`src/rtl/drv_btn_mc.sv`:
```
// drv_btn_mc - multi-channel push-button driver.
//
// Each of NR_CH raw button inputs is synchronised (2 flops), debounced and
// classified. A press is reported as srv_o, then either short_o on release
// or long_o once held for LONG_CYC cycles, followed by periodic rep_o
// pulses while still held. All outputs are registered.
//
// Ports:
//   clk_i     in   clock, rising edge
//   rst_i     in   asynchronous active-high reset
//   enable_i  in   0 forces every channel back to IDLE on the next edge
//   btn_i     in   [NR_CH] raw asynchronous button levels
//   srv_o     out  [NR_CH] pulse on accepted press
//   short_o   out  [NR_CH] pulse on release of a press that never went long
//   long_o    out  [NR_CH] pulse when a press becomes long
//   rep_o     out  [NR_CH] auto-repeat pulses while long-held (REP_EN=1)
//   held_o    out  [NR_CH] level, 1 in HELD, LONG or DEB_R
//
// state  | meaning
// IDLE   | button released, waiting for synchronised high
// DEB_P  | counting stable high samples before accepting a press
// HELD   | press accepted, counting towards long press
// LONG   | long press, counting auto-repeat period
// DEB_R  | counting stable low samples before accepting a release

module drv_btn_mc #(
  parameter int NR_CH    = 4,
  parameter int DEB_CYC  = 4,
  parameter int LONG_CYC = 20,
  parameter int REP_CYC  = 8,
  parameter bit REP_EN   = 1'b1
) (
  input  logic             clk_i,
  input  logic             rst_i,
  input  logic             enable_i,
  input  logic [NR_CH-1:0] btn_i,
  output logic [NR_CH-1:0] srv_o,
  output logic [NR_CH-1:0] short_o,
  output logic [NR_CH-1:0] long_o,
  output logic [NR_CH-1:0] rep_o,
  output logic [NR_CH-1:0] held_o
);

  localparam int HC_MAX = (LONG_CYC > REP_CYC) ? LONG_CYC : REP_CYC;
  localparam int HC_W   = $clog2(HC_MAX) + 1;
  localparam int DC_W   = $clog2(DEB_CYC) + 1;

  localparam logic [DC_W-1:0] DC_ONE  = DC_W'(1);
  localparam logic [DC_W-1:0] DC_LAST = DC_W'(DEB_CYC - 1);
  localparam logic [HC_W-1:0] HC_ONE  = HC_W'(1);
  localparam logic [HC_W-1:0] HC_LONG = HC_W'(LONG_CYC - 1);
  localparam logic [HC_W-1:0] HC_REP  = HC_W'(REP_CYC - 1);

  typedef enum logic [2:0] {
    ST_IDLE  = 3'd0,
    ST_DEB_P = 3'd1,
    ST_HELD  = 3'd2,
    ST_LONG  = 3'd3,
    ST_DEB_R = 3'd4
  } state_e;

  // Synchroniser keeps running while disabled so that re-enabling with a
  // button already down sees the true level immediately.
  logic [NR_CH-1:0] sync1_q, sync1_d;
  logic [NR_CH-1:0] sync2_q, sync2_d;

  always_comb begin
    sync1_d = btn_i;
    sync2_d = sync1_q;
  end

  always_ff @(posedge clk_i or posedge rst_i) begin
    if (rst_i) begin
      sync1_q <= '0;
      sync2_q <= '0;
    end else begin
      sync1_q <= sync1_d;
      sync2_q <= sync2_d;
    end
  end

  for (genvar g = 0; g < NR_CH; g++) begin : g_ch
    state_e          state_q, state_d;
    logic [DC_W-1:0] dc_q, dc_d;
    logic [HC_W-1:0] hc_q, hc_d;
    logic            lg_q, lg_d;
    logic            srv_q, srv_d;
    logic            short_q, short_d;
    logic            long_q, long_d;
    logic            rep_q, rep_d;
    logic            held_q, held_d;
    logic            s;

    assign s = sync2_q[g];

    always_comb begin
      state_d = state_q;
      dc_d    = dc_q;
      hc_d    = hc_q;
      lg_d    = lg_q;
      srv_d   = 1'b0;
      short_d = 1'b0;
      long_d  = 1'b0;
      rep_d   = 1'b0;

      if (!enable_i) begin
        state_d = ST_IDLE;
        dc_d    = '0;
        hc_d    = '0;
        lg_d    = 1'b0;
      end else begin
        unique case (state_q)
          ST_IDLE: begin
            if (s) begin
              state_d = ST_DEB_P;
              dc_d    = DC_ONE;
            end
          end
          ST_DEB_P: begin
            if (!s) begin
              state_d = ST_IDLE;
            end else if (dc_q == DC_LAST) begin
              state_d = ST_HELD;
              srv_d   = 1'b1;
              hc_d    = '0;
              lg_d    = 1'b0;
            end else begin
              dc_d = dc_q + DC_ONE;
            end
          end
          ST_HELD: begin
            if (!s) begin
              state_d = ST_DEB_R;
              dc_d    = DC_ONE;
            end else if (hc_q == HC_LONG) begin
              state_d = ST_LONG;
              long_d  = 1'b1;
              hc_d    = '0;
              lg_d    = 1'b1;
            end else begin
              hc_d = hc_q + HC_ONE;
            end
          end
          ST_LONG: begin
            if (!s) begin
              state_d = ST_DEB_R;
              dc_d    = DC_ONE;
            end else if (hc_q == HC_REP) begin
              rep_d = REP_EN;
              hc_d  = '0;
            end else begin
              hc_d = hc_q + HC_ONE;
            end
          end
          ST_DEB_R: begin
            // A bounce back to high resumes the hold timing where it left off.
            if (s) begin
              state_d = lg_q ? ST_LONG : ST_HELD;
            end else if (dc_q == DC_LAST) begin
              state_d = ST_IDLE;
              short_d = !lg_q;
            end else begin
              dc_d = dc_q + DC_ONE;
            end
          end
          default: begin
            state_d = ST_IDLE;
            dc_d    = '0;
            hc_d    = '0;
            lg_d    = 1'b0;
          end
        endcase
      end

      held_d = (state_d == ST_HELD) || (state_d == ST_LONG) || (state_d == ST_DEB_R);
    end

    always_ff @(posedge clk_i or posedge rst_i) begin
      if (rst_i) begin
        state_q <= ST_IDLE;
        dc_q    <= '0;
        hc_q    <= '0;
        lg_q    <= 1'b0;
        srv_q   <= 1'b0;
        short_q <= 1'b0;
        long_q  <= 1'b0;
        rep_q   <= 1'b0;
        held_q  <= 1'b0;
      end else begin
        state_q <= state_d;
        dc_q    <= dc_d;
        hc_q    <= hc_d;
        lg_q    <= lg_d;
        srv_q   <= srv_d;
        short_q <= short_d;
        long_q  <= long_d;
        rep_q   <= rep_d;
        held_q  <= held_d;
      end
    end

    assign srv_o[g]   = srv_q;
    assign short_o[g] = short_q;
    assign long_o[g]  = long_q;
    assign rep_o[g]   = rep_q;
    assign held_o[g]  = held_q;
  end

endmodule

```
`config.mk`:
```
export PLATFORM = ihp-sg13g2
export DESIGN_NAME = drv_btn_mc
export DESIGN_NICKNAME = d
export VERILOG_FILES = /design/src/rtl/drv_btn_mc.sv
export SDC_FILE = /design/constraint.sdc
export NUM_CORES = 1
export LEC_CHECK = 0
export BUFFER_PORTS_ARGS = -buffer_cell sg13g2_buf_2
export CAP_MARGIN = 20
export CORE_MARGIN = 20
export CORE_UTILIZATION = 55
export DETAILED_ROUTE_END_ITERATION = 10
export PLACE_DENSITY = 0.78
export RECOVER_POWER = 50
export SETUP_SLACK_MARGIN = 0.5
export SLEW_MARGIN = 20
export SYNTH_ARGS = -nofsm -noshare
export SYNTH_HDL_FRONTEND = slang
export SYNTH_SLANG_ARGS = --single-unit
```
`constraint.sdc`:
```
create_clock -name clk_i -period 2.1 [get_ports clk_i]
set_input_delay 0.42 -clock clk_i [delete_from_list [all_inputs] [get_ports clk_i]]
set_output_delay 0.42 -clock clk_i [all_outputs]
set_load 0.03 [all_outputs]
```
==> flow_metrics.env, run 1 <==
export IMPL_outcome="complete, but fails checks"
export IMPL_violations="fanout limit"
export IMPL_power_per_cell_area_nw_per_um2=386
export IMPL_row_count=30
export IMPL_drv_fanout=1
export IMPL_switchingPower_w=0.000478
export IMPL_antenna_found_initial=0
export IMPL_cts_path_max_buffers=2
export IMPL_nets=538
export IMPL_ioPinCount=27
export IMPL_swShare=0.150
export IMPL_vias_per_cell=6.81
export IMPL_place_area_sq_um=7850
export IMPL_drt_pass1_iter_count=4
export IMPL_worstPathRequired_ns=2.31
export IMPL_timing_rr_start="g_ch[3].state_q[2]$_DFF_PP0_"
export IMPL_fp_dieArea_sq_um=25500
export IMPL_cap_violations=0
export IMPL_cts_tree="built"
export IMPL_min_from="btn_i[0]"
export IMPL_drive_above_1_share=0.113
export IMPL_slew_limit_headroom=0.898
export IMPL_setup_tns_ns=0
export IMPL_fmax_ghz=0.782
export IMPL_wl_mm=12.0
export IMPL_drt_iter0_markers=236
export IMPL_fin_area_sq_um=8240
export IMPL_synth_avg_cell_area_sq_um=15.6
export IMPL_intPower_w=0.00270
export IMPL_grt_max_degree=17
export IMPL_die_h_microns=160
export IMPL_crit_type="flop to flop"
export IMPL_vias=3605
export IMPL_yosysSeqAreaShare=0.497
export IMPL_power_leakage_nw=372
export IMPL_postCtsSetupBuffers=0
export IMPL_path_clk_slew_ns=0.03
export IMPL_synth_seq_cells=80
export IMPL_grt_pass1_wl_mm=20.3
export IMPL_wl_per_cell_microns=22.7
export IMPL_diodes=0
export IMPL_cts_repair_resized=0
export IMPL_grt_overflow_total=0
export IMPL_ctsHtreeMaxLevel=4
export IMPL_crit_fanout=8
export IMPL_worst_skew_pair_late_latency_ns=0.34
export IMPL_grt_pass1_vias=3496
export IMPL_clkSinkCount=80
export IMPL_io_buffers=26
export IMPL_r2r_slack_ns=0.82
export IMPL_max_stage_delay_ns=0.20
export IMPL_synth_ff_type="dfrbpq_1"
export IMPL_r2r_end="g_ch[3].dc_q[1]$_DFFE_PP0P_"
export IMPL_hold_path_end="sync1_q[0]$_DFF_PP0_"
export IMPL_area_delta_synth_final_pct=4.48
export IMPL_initial_utilization=0.582
export IMPL_min_path_type="input pin to flop"
export IMPL_ant_nets=0
export IMPL_ir_drop_v=0.00589
export IMPL_crit_chain="buf_1 -> buf_1 -> nand2b_1 -> a21oi_1 -> o21ai_1 -> nand4_1 -> nand2b_1"
export IMPL_period_minus_slack_ns=1.28
export IMPL_final_hold_violation_count=0
export IMPL_cts_hold_buf=0
export IMPL_numCtsBuffers=17
export IMPL_netlist_area_sq_um=7890
export IMPL_tightest_slew_ns=0.257
export IMPL_gp_congestion=0.467
export IMPL_core_area_sq_um=13600
export IMPL_die_w_microns=160
export IMPL_worst_r2r_cell_count=7
export IMPL_drc=0
export IMPL_grtUsageTotal=0.0666
export IMPL_syn_nets=513
export IMPL_yosysWarnings=1
export IMPL_period_share=0.609
export IMPL_dp_cells=512
export IMPL_syn_inst=506
export IMPL_drv_slew=0
export IMPL_tap_cells=0
export IMPL_critPathArrivalTime_ns=1.49
export IMPL_rsz0062_at_grt="no"
export IMPL_crit_buf_inv=2
export IMPL_clockPowerShare=0.298
export IMPL_final_cells=529
export IMPL_critPathTopFamily="simple AND/OR/NAND/NOR gates"
export IMPL_place_hpwl_mm=8.94
export IMPL_clock_root_buffer="buf_4"
export IMPL_fin_skew_ns=0.00367
export IMPL_seqPwrFrac=0.662
export IMPL_cp_end_kind="flop"
export IMPL_fillers=710
export IMPL_yosysUniqueCellTypes=34
export IMPL_crit_slowest_cell="dfrbpq_1"
export IMPL_setup_viol=0
export IMPL_hold_depth=1
export IMPL_fin_util=0.608
export IMPL_fin_hold_ws_ns=0.169
export IMPL_cp_start_kind="flop"
export IMPL_p_comb_frac=0.041
[final cells by class]
class	instances	area, sq um	share of cell area
Clock buffer	17	392	0.0475
Inverter	29	163	0.0198
Multi-Input combinational cell	346	3310	0.401
Sequential cell	80	3920	0.475
Timing Repair Buffer	57	461	0.0559
[layer usage]
layer,global-route usage,vias up,wire length [microns]
Metal5,0,-,0
Metal4,0.00212,0,514
Metal3,0.104,133,5370
Metal2,0.168,1643,6140
Metal1,-,1829,-
[state kept, by name (all words and copies together) (netlist names)]
name / count
g_ch.long_q: 4
g_ch.state_q: 12
g_ch.dc_q: 12
g_ch.short_q: 4
g_ch.rep_q: 4
sync1_q: 4
g_ch.hc_q: 24
g_ch.lg_q: 4
g_ch.srv_q: 4
g_ch.held_q: 4
sync2_q: 4
[cell usage in the layout, fill, tap and decap left out, drive strengths merged]
cell / count
a22oi: 3
xnor2: 1
nand4: 5
inv: 29
and4: 2
nor4: 9
or3: 4
nor2b: 13
nand2b: 21
xor2: 2
a21oi: 54
a221oi: 7
mux2: 3
a21o: 9
nand2: 31
or2: 13
or4: 1
o21ai: 69
nor2: 40
nand3: 17
and3: 6
and2: 12
nand3b: 10
nor3: 14
dfrbpq: 80
buf: 74
[cells by family after synthesis]
logic type	Yosys count	synth area share
flops	80	0.497
buf+inv	80	0.0839
simple gates	198	0.234
compound gates	142	0.173
xor+xnor	3	0.00552
mux	3	0.00690
[cells in the mapped netlist (all sizes together) (6+ instances only)]
| master | number | share of area |
|---|---|---|
| dfrbpq | 80 | 0.50 |
| o21ai | 69 | 0.079 |
| a21oi | 54 | 0.062 |
| buf | 51 | 0.063 |
| nor2 | 40 | 0.040 |
| nand2 | 31 | 0.029 |
| inv | 29 | 0.021 |
| nand2b | 21 | 0.024 |
| nand3 | 17 | 0.020 |
| nor3 | 14 | 0.016 |
| nor2b | 13 | 0.016 |
| or2 | 13 | 0.015 |
| and2 | 12 | 0.014 |
| nand3b | 10 | 0.016 |
| a21o | 9 | 0.014 |
| nor4 | 9 | 0.015 |
| a221oi | 7 | 0.013 |
| and3 | 6 | 0.0097 |
[stage by stage]
stage               setup WS (ns)  total power (W)
global route                0.714          0.00327
CTS                         0.851          0.00320
finish                      0.821          0.00318
floorplan                   0.776          0.00223
global placement            0.644          0.00225
detailed placement          0.576          0.00225
[worst max-delay path by stage]
stage	startpoint	endpoint	slack (ns)	cells past startpoint
finish	g_ch[3].state_q[2]$_DFF_PP0_	g_ch[3].dc_q[1]$_DFFE_PP0P_	0.82	7
global route	g_ch[3].state_q[2]$_DFF_PP0_	g_ch[3].dc_q[1]$_DFFE_PP0P_	0.71	7
CTS	g_ch[3].state_q[2]$_DFF_PP0_	g_ch[3].dc_q[1]$_DFFE_PP0P_	0.85	7
detailed placement	enable_i	g_ch[3].hc_q[2]$_DFFE_PP0P_	0.58	7
global placement	enable_i	g_ch[3].hc_q[2]$_DFFE_PP0P_	0.64	7
floorplan	rst_i	g_ch[0].dc_q[0]$_DFFE_PP0P_	0.78	1
[power by group through the flow]
| stage | registers (W) | clock network (W) | logic (W) |
|---|---|---|---|
| 3_3_place_gp | 0.00212 | 0 | 0.000124 |
| 2_1_floorplan | 0.00211 | 0 | 0.000113 |
| 3_5_place_dp | 0.00212 | 0 | 0.000128 |
| 5_1_grt | 0.00211 | 0.00102 | 0.000144 |
| 4_1_cts | 0.00210 | 0.000970 | 0.000129 |
| 6_report | 0.00210 | 0.000947 | 0.000129 |
Power figures use the tool's default switching activity.
==> inputs of run 2 (changes only) <==
- ABC_AREA: default -> 1
- CORE_UTILIZATION: 55 -> 61
- PLACE_DENSITY: 0.78 -> 0.82
- clock period: 2.1 -> 1.2 ns (I/O delays scaled with it)
==> run 2 against run 1 <==
The flow still finishes with violations (fanout limit); hold slack better by 0.023 ns; clock skew is 0.0032 ns higher; maximum frequency is 11% higher; critical path depth is 2 higher; utilization is 26 points higher; count of clock-buffer cells in the layout is 14 higher; global-route usage is 2.8 points higher; worst setup slack worse by 0.77 ns; critical path type unchanged; critical endpoint is now g_ch[0].dc_q[1]$_DFFE_PP0P_; largest cell class is now multi-input combinational cells.
==> flow_metrics.env, run 2 <==
export IMPL_outcome="complete, but fails checks"
export IMPL_violations="fanout limit"
export IMPL_vias=5019
export IMPL_max_stage_delay_ns=0.25
export IMPL_timing_rr_start="g_ch[0].state_q[1]$_DFF_PP0_"
export IMPL_setup_viol=0
export IMPL_fp_dieArea_sq_um=24300
export IMPL_power_per_cell_area_nw_per_um2=548
export IMPL_cap_violations=0
export IMPL_wl_per_cell_microns=27.8
export IMPL_use_metal3=0.133
export IMPL_clkSinkCount=80
export IMPL_cts_tree="built"
export IMPL_ir_drop_v=0.0148
export IMPL_syn_inst=581
export IMPL_crit_type="flop to flop"
export IMPL_fin_hold_ws_ns=0.192
export IMPL_crit_fanout=5
export IMPL_place_hpwl_mm=9.56
export IMPL_cts_path_max_buffers=2
export IMPL_yosysSeqAreaShare=0.478
export IMPL_metal4_usage=0.00608
export IMPL_die_h_microns=156
export IMPL_seqCellArea_sq_um=3990
export IMPL_yosysUniqueCellTypes=32
export IMPL_ioPinCount=27
export IMPL_grt_max_degree=17
export IMPL_fillers=326
export IMPL_synth_top_area_frac=0.478
export IMPL_area_delta_synth_final_pct=34.2
export IMPL_netlist_area_sq_um=8200
export IMPL_drc=0
export IMPL_row_count=29
export IMPL_hold_depth=0
export IMPL_regMostFlops="g_ch.hc_q"
export IMPL_rsz0062_at_grt="yes"
export IMPL_drt_iter0_markers=604
export IMPL_min_path_type="flop to flop"
export IMPL_crit_start="g_ch[0].state_q[1]$_DFF_PP0_"
export IMPL_top_usage_layer="Metal2"
export IMPL_core_area_sq_um=12700
export IMPL_grtUsageTotal=0.0946
export IMPL_cp_end_kind="flop"
export IMPL_synth_avg_cell_area_sq_um=14.1
export IMPL_slew_limit_headroom=0.895
export IMPL_synth_area_leaders="dfrbpq_1, nand2_1, nor2_1, nand3_1, inv_1"
export IMPL_tap_cells=0
export IMPL_final_hold_violation_count=0
export IMPL_clock_root_buffer="buf_4"
export IMPL_io_buffers=26
export IMPL_r2r_end="g_ch[0].dc_q[1]$_DFFE_PP0P_"
export IMPL_die_w_microns=156
export IMPL_drv_slew=0
export IMPL_cpMostUsedCell="nand2_1"
export IMPL_gp_congestion=0.483
export IMPL_vias_per_cell=6.55
export IMPL_fin_util=0.867
export IMPL_wl_mm=21.3
export IMPL_antenna_found_initial=0
export IMPL_critPathArrivalTime_ns=1.37
export IMPL_initial_utilization=0.646
export IMPL_synth_ff_type="dfrbpq_1"
export IMPL_ctsHtreeMaxLevel=4
export IMPL_largest_reg_flops=24
export IMPL_yosysWarnings=1
export IMPL_hold_path_end="sync2_q[0]$_DFF_PP0_"
export IMPL_grt_pass1_wl_mm=26.5
export IMPL_min_from="sync1_q[0]$_DFF_PP0_"
export IMPL_yosys_area_top_type="dfrbpq_1"
export IMPL_diodes=0
export IMPL_path_clk_slew_ns=0.04
export IMPL_multiInputGateArea_sq_um=4020
export IMPL_use_metal2=0.256
export IMPL_worst_skew_pair_late_latency_ns=0.35
export IMPL_worst_r2r_cell_count=9
export IMPL_nets=761
export IMPL_drive_above_1_share=0.441
export IMPL_layout_commonest_cell="buf_1"
export IMPL_synth_seq_cells=80
export IMPL_synth_most_common_cell="nand2_1"
export IMPL_worstPathRequired_ns=1.42
export IMPL_drt_pass1_iter_count=6
export IMPL_setup_tns_ns=0
export IMPL_fmax_ghz=0.870
export IMPL_largest_registers="g_ch.hc_q x24, g_ch.dc_q x12, g_ch.state_q x12"
export IMPL_ant_nets=0
export IMPL_crit_slowest_cell="dfrbpq_1"
export IMPL_grt_overflow_total=0
export IMPL_grt_pass1_vias=4362
export IMPL_period_share=0.958
export IMPL_syn_nets=588
export IMPL_period_minus_slack_ns=1.15
export IMPL_r2r_slack_ns=0.05
export IMPL_numCtsBuffers=17
export IMPL_tightest_slew_ns=0.264
export IMPL_layout_common_cells="buf_1, nand2_2, nand2_1"
export IMPL_crit_chain="nor2_2 -> nand2_2 -> buf_1 -> a21oi_2 -> nand2_1 -> nand2_2 -> inv_1 -> nand2_1 -> nand2_1"
export IMPL_total_power_w=0.00602
export IMPL_fin_skew_ns=0.00692
export IMPL_power_leakage_nw=227
export IMPL_synth_common_cells="nand2_1, dfrbpq_1, nor2_1"
export IMPL_cp_start_kind="flop"
export IMPL_drv_fanout=1
[run 2: changes by cell type after synthesis, moves of 9 or more]
cell,delta
inv_1,+36
nand2_1,+109
buf_2,-10
or2_1,-12
nor2_1,+34
o21ai_1,-48
nand2b_1,-11
nand3_1,+24
a21oi_1,-35
nand2_2,+23
and2_1,-11
nand3b_1,-9
[run 2: critical path: cells and delay by family, from the launching register on]
kind	cells	cell delay, ns
and+or+nand+nor	6	0.49
buffers and inverters	2	0.18
DFF	1	0.25
AOI/OAI and AO/OA	1	0.11
[run 2: how the worst max path moves through the flow]
stage	to	slack, ns	cells past startpoint
after floorplan	g_ch[0].hc_q[2]$_DFFE_PP0P_	0.28	8
after global placement	g_ch[1].hc_q[4]$_DFFE_PP0P_	0.03	8
after detailed placement	g_ch[1].hc_q[4]$_DFFE_PP0P_	-0.009	7
after CTS	g_ch[0].hc_q[2]$_DFFE_PP0P_	0.25	8
after global routing	g_ch[0].dc_q[0]$_DFFE_PP0P_	-0.003	9
final	g_ch[0].dc_q[1]$_DFFE_PP0P_	0.05	9
[run 2: routing by layer]
| metal | up-vias | part of all wire | routed length (microns) |
|---|---|---|---|
| Metal1 | 2223 | - | - |
| Metal2 | 2332 | 0.48 | 10200 |
| Metal3 | 457 | 0.37 | 7900 |
| Metal4 | 7 | 0.15 | 3100 |
| Metal5 | - | 0.00099 | 21 |
[run 2: cell type report]
cell class	instances	share of cell area
Multi-Input combinational cell	396	0.365
Sequential cell	80	0.363
Timing Repair Buffer	186	0.180
Inverter	73	0.0475
Clock buffer	31	0.0449
[run 2: metrics by stage]
step	cells	setup WS [ns]	instance area, sq um
floorplan	581	0.276	8410
global placement	607	0.0257	8530
detailed placement	607	-0.00910	8530
CTS	728	0.255	10500
global route	766	-0.00344	11000
finish	766	0.0500	11000
[run 2: kinds of logic (layout without fill, tap and decap cells)]
logic type,Yosys count,count (layout),synth area share
xor gates and xnor gates,11,11,0.0195
AOI/OAI and AO/OA,42,42,0.0476
and+or+nand+nor,343,343,0.352
buffers and inverters,105,290,0.102
DFF,80,80,0.478
[run 2: power breakdown]
group	total (W)	switching, W	internal, W
clock network	0.00191	0.000771	0.00114
logic	0.000428	0.000269	0.000159
registers	0.00369	0.0000325	0.00365
[run 2: what timing repair did]
action,CTS,global route
endpoints found under the hold margin,4,0
resized for setup,163,62
endpoints found under the setup margin,92,92
pin swaps,67,50
setup buffers,86,38
hold buffers,4,0
==> inputs of run 3 (changes only) <==
- SETUP_SLACK_MARGIN: 0.5 -> 0.3
==> run 3 against run 2 <==
The run still ends with fanout limit unresolved; largest power group unchanged; sequential share of layout area increased by 2.4 points; largest cell class is now flip-flops and latches; wire length decreased by 22%; total power decreased by 0.93%; cell count decreased by 5.4%; design area decreased by 6.5%.
==> flow_metrics.env, run 3 (synthesis results as in run 2) <==
export IMPL_outcome="complete, but fails checks"
export IMPL_violations="fanout limit"
export IMPL_drv_fanout=1
export IMPL_final_hold_violation_count=0
export IMPL_fin_skew_ns=0.00667
export IMPL_fin_hold_ws_ns=0.193
export IMPL_ir_drop_v=0.0146
export IMPL_slew_limit_headroom=0.910
export IMPL_row_count=29
export IMPL_wl_per_cell_microns=23.0
export IMPL_die_w_microns=156
export IMPL_drt_iter0_markers=389
export IMPL_period_share=0.909
export IMPL_power_per_cell_area_nw_per_um2=580
export IMPL_wl_metal2_mm=9.26
export IMPL_routed_top_layer="Metal5"
export IMPL_crit_type="flop to flop"
export IMPL_core_area_sq_um=12700
export IMPL_nets=719
export IMPL_grtUsageTotal=0.0805
export IMPL_clkSinkCount=80
export IMPL_fin_util=0.811
export IMPL_setup_viol=0
export IMPL_grt_pass1_wl_mm=22.7
export IMPL_regMostFlops="g_ch.hc_q"
export IMPL_fin_ws_ns=0.109
export IMPL_max_stage_delay_ns=0.24
export IMPL_place_hpwl_mm=9.44
export IMPL_ant_nets=0
export IMPL_wl_metal3_mm=5.85
export IMPL_cap_violations=0
export IMPL_drive_above_1_share=0.389
export IMPL_dp_cells=604
export IMPL_drv_slew=0
export IMPL_largest_reg_flops=24
export IMPL_grt_pass1_vias=3951
export IMPL_clock_root_buffer="buf_4"
export IMPL_tightest_slew_ns=0.226
export IMPL_gp_congestion=0.470
export IMPL_worstPathRequired_ns=1.40
export IMPL_die_h_microns=156
export IMPL_diodes=0
export IMPL_cp_start_kind="flop"
export IMPL_vias=4428
export IMPL_drt_pass1_iter_count=5
export IMPL_ioPinCount=27
export IMPL_place_ws_ns=-0.0310
export IMPL_fmax_ghz=0.916
export IMPL_fp_dieArea_sq_um=24300
export IMPL_largest_registers="g_ch.hc_q x24, g_ch.dc_q x12, g_ch.state_q x12"
export IMPL_period_minus_slack_ns=1.09
export IMPL_cp_end_kind="flop"
export IMPL_power_leakage_nw=247
export IMPL_path_clk_slew_ns=0.04
export IMPL_grt_overflow_total=0
export IMPL_worst_skew_pair_late_latency_ns=0.34
export IMPL_layout_common_cells="buf_1, nand2_1, nand2_2"
export IMPL_layout_commonest_cell="buf_1"
export IMPL_crit_chain="nor2_2 -> nand2_1 -> inv_2 -> a21oi_2 -> nand3_1 -> buf_8 -> o21ai_1"
export IMPL_fillers=416
export IMPL_tap_cells=0
export IMPL_wl_mm=16.7
export IMPL_crit_slowest_cell="dfrbpq_2"
export IMPL_rsz0062_at_grt="yes"
export IMPL_area_delta_synth_final_pct=25.5
export IMPL_vias_per_cell=6.11
export IMPL_io_buffers=26
export IMPL_wl_metal4_mm=1.53
export IMPL_numCtsBuffers=17
export IMPL_final_cells=725
export IMPL_critPathArrivalTime_ns=1.29
export IMPL_cts_tree="built"
export IMPL_grt_max_degree=17
export IMPL_min_path_type="flop to flop"
export IMPL_cts_path_max_buffers=2
export IMPL_crit_fanout=8
export IMPL_ctsHtreeMaxLevel=4
export IMPL_initial_utilization=0.646
export IMPL_drc=0
export IMPL_antenna_found_initial=0
run 3: changes by cell type in the layout (fill, tap and decap cells not counted), sizes merged:
cell / delta
buf: -41
run 3: report_power, final:
group	internal, W	total [W]	switching, W
clock	0.00115	0.00190	0.000757
combinational	0.000145	0.000372	0.000228
sequential	0.00365	0.00369	0.0000354
total	0.00495	0.00597	0.00102
run 3: repair_timing:
action | 4_1_cts | 5_1_grt
pin swaps | 38 | 55
hold buffers | 4 | 0
hold endpoints to repair | 4 | 0
setup endpoints to repair | 50 | 72
resized for setup | 74 | 105
cloned | 0 | 0
setup buffers | 45 | 40
run 3: area by class of cell:
cell class / instances / area [sq um] / share of cell area
Timing Repair Buffer: 144 / 1430 / 0.139
Sequential cell: 80 / 3980 / 0.387
Multi-Input combinational cell: 396 / 3860 / 0.376
Clock buffer: 32 / 501 / 0.0487
Inverter: 73 / 504 / 0.0490
run 3: worst paths after layout:
| path | from | end | slack, ns | cells after the start |
|---|---|---|---|---|
| max | g_ch[0].state_q[0]$_DFF_PP0_ | g_ch[0].hc_q[1]$_DFFE_PP0P_ | 0.11 | 7 |
| min | sync1_q[3]$_DFF_PP0_ | sync2_q[3]$_DFF_PP0_ | 0.19 | 0 |
| max reg2reg | g_ch[0].state_q[0]$_DFF_PP0_ | g_ch[0].hc_q[1]$_DFFE_PP0P_ | 0.11 | 7 |
| min reg2reg | sync1_q[3]$_DFF_PP0_ | sync2_q[3]$_DFF_PP0_ | 0.19 | 0 |
| max in group asynchronous | rst_i | g_ch[1].hc_q[2]$_DFFE_PP0P_ | 0.40 | 4 |
| min in group asynchronous | rst_i | sync1_q[0]$_DFF_PP0_ | 0.24 | 2 |
run 3: per-stage QoR:
| stage | instance area, sq um | total power [W] | setup TNS, ns |
|---|---|---|---|
| after CTS | 9580 | 0.00591 | 0 |
| after global placement | 8360 | 0.00396 | -0.00431 |
| after detailed placement | 8360 | 0.00397 | -0.0844 |
| after global routing | 10300 | 0.00612 | 0 |
| after floorplan | 8260 | 0.00391 | 0 |
| final | 10300 | 0.00597 | 0 |
run 3: worst max-delay path, delay by kind of cell, from the launching register on:
family	cells	cell delay, ns
buffers and inverters	2	0.20
AND/OR/NAND/NOR	3	0.33
flip-flops	1	0.24
AO/OA/AOI/OAI	2	0.17
run 3: per-layer routing:
metal,global-route usage,vias up
Metal1,-,2148
Metal2,0.221,2009
Metal3,0.113,263
Metal4,0.000951,8
Metal5,0,-
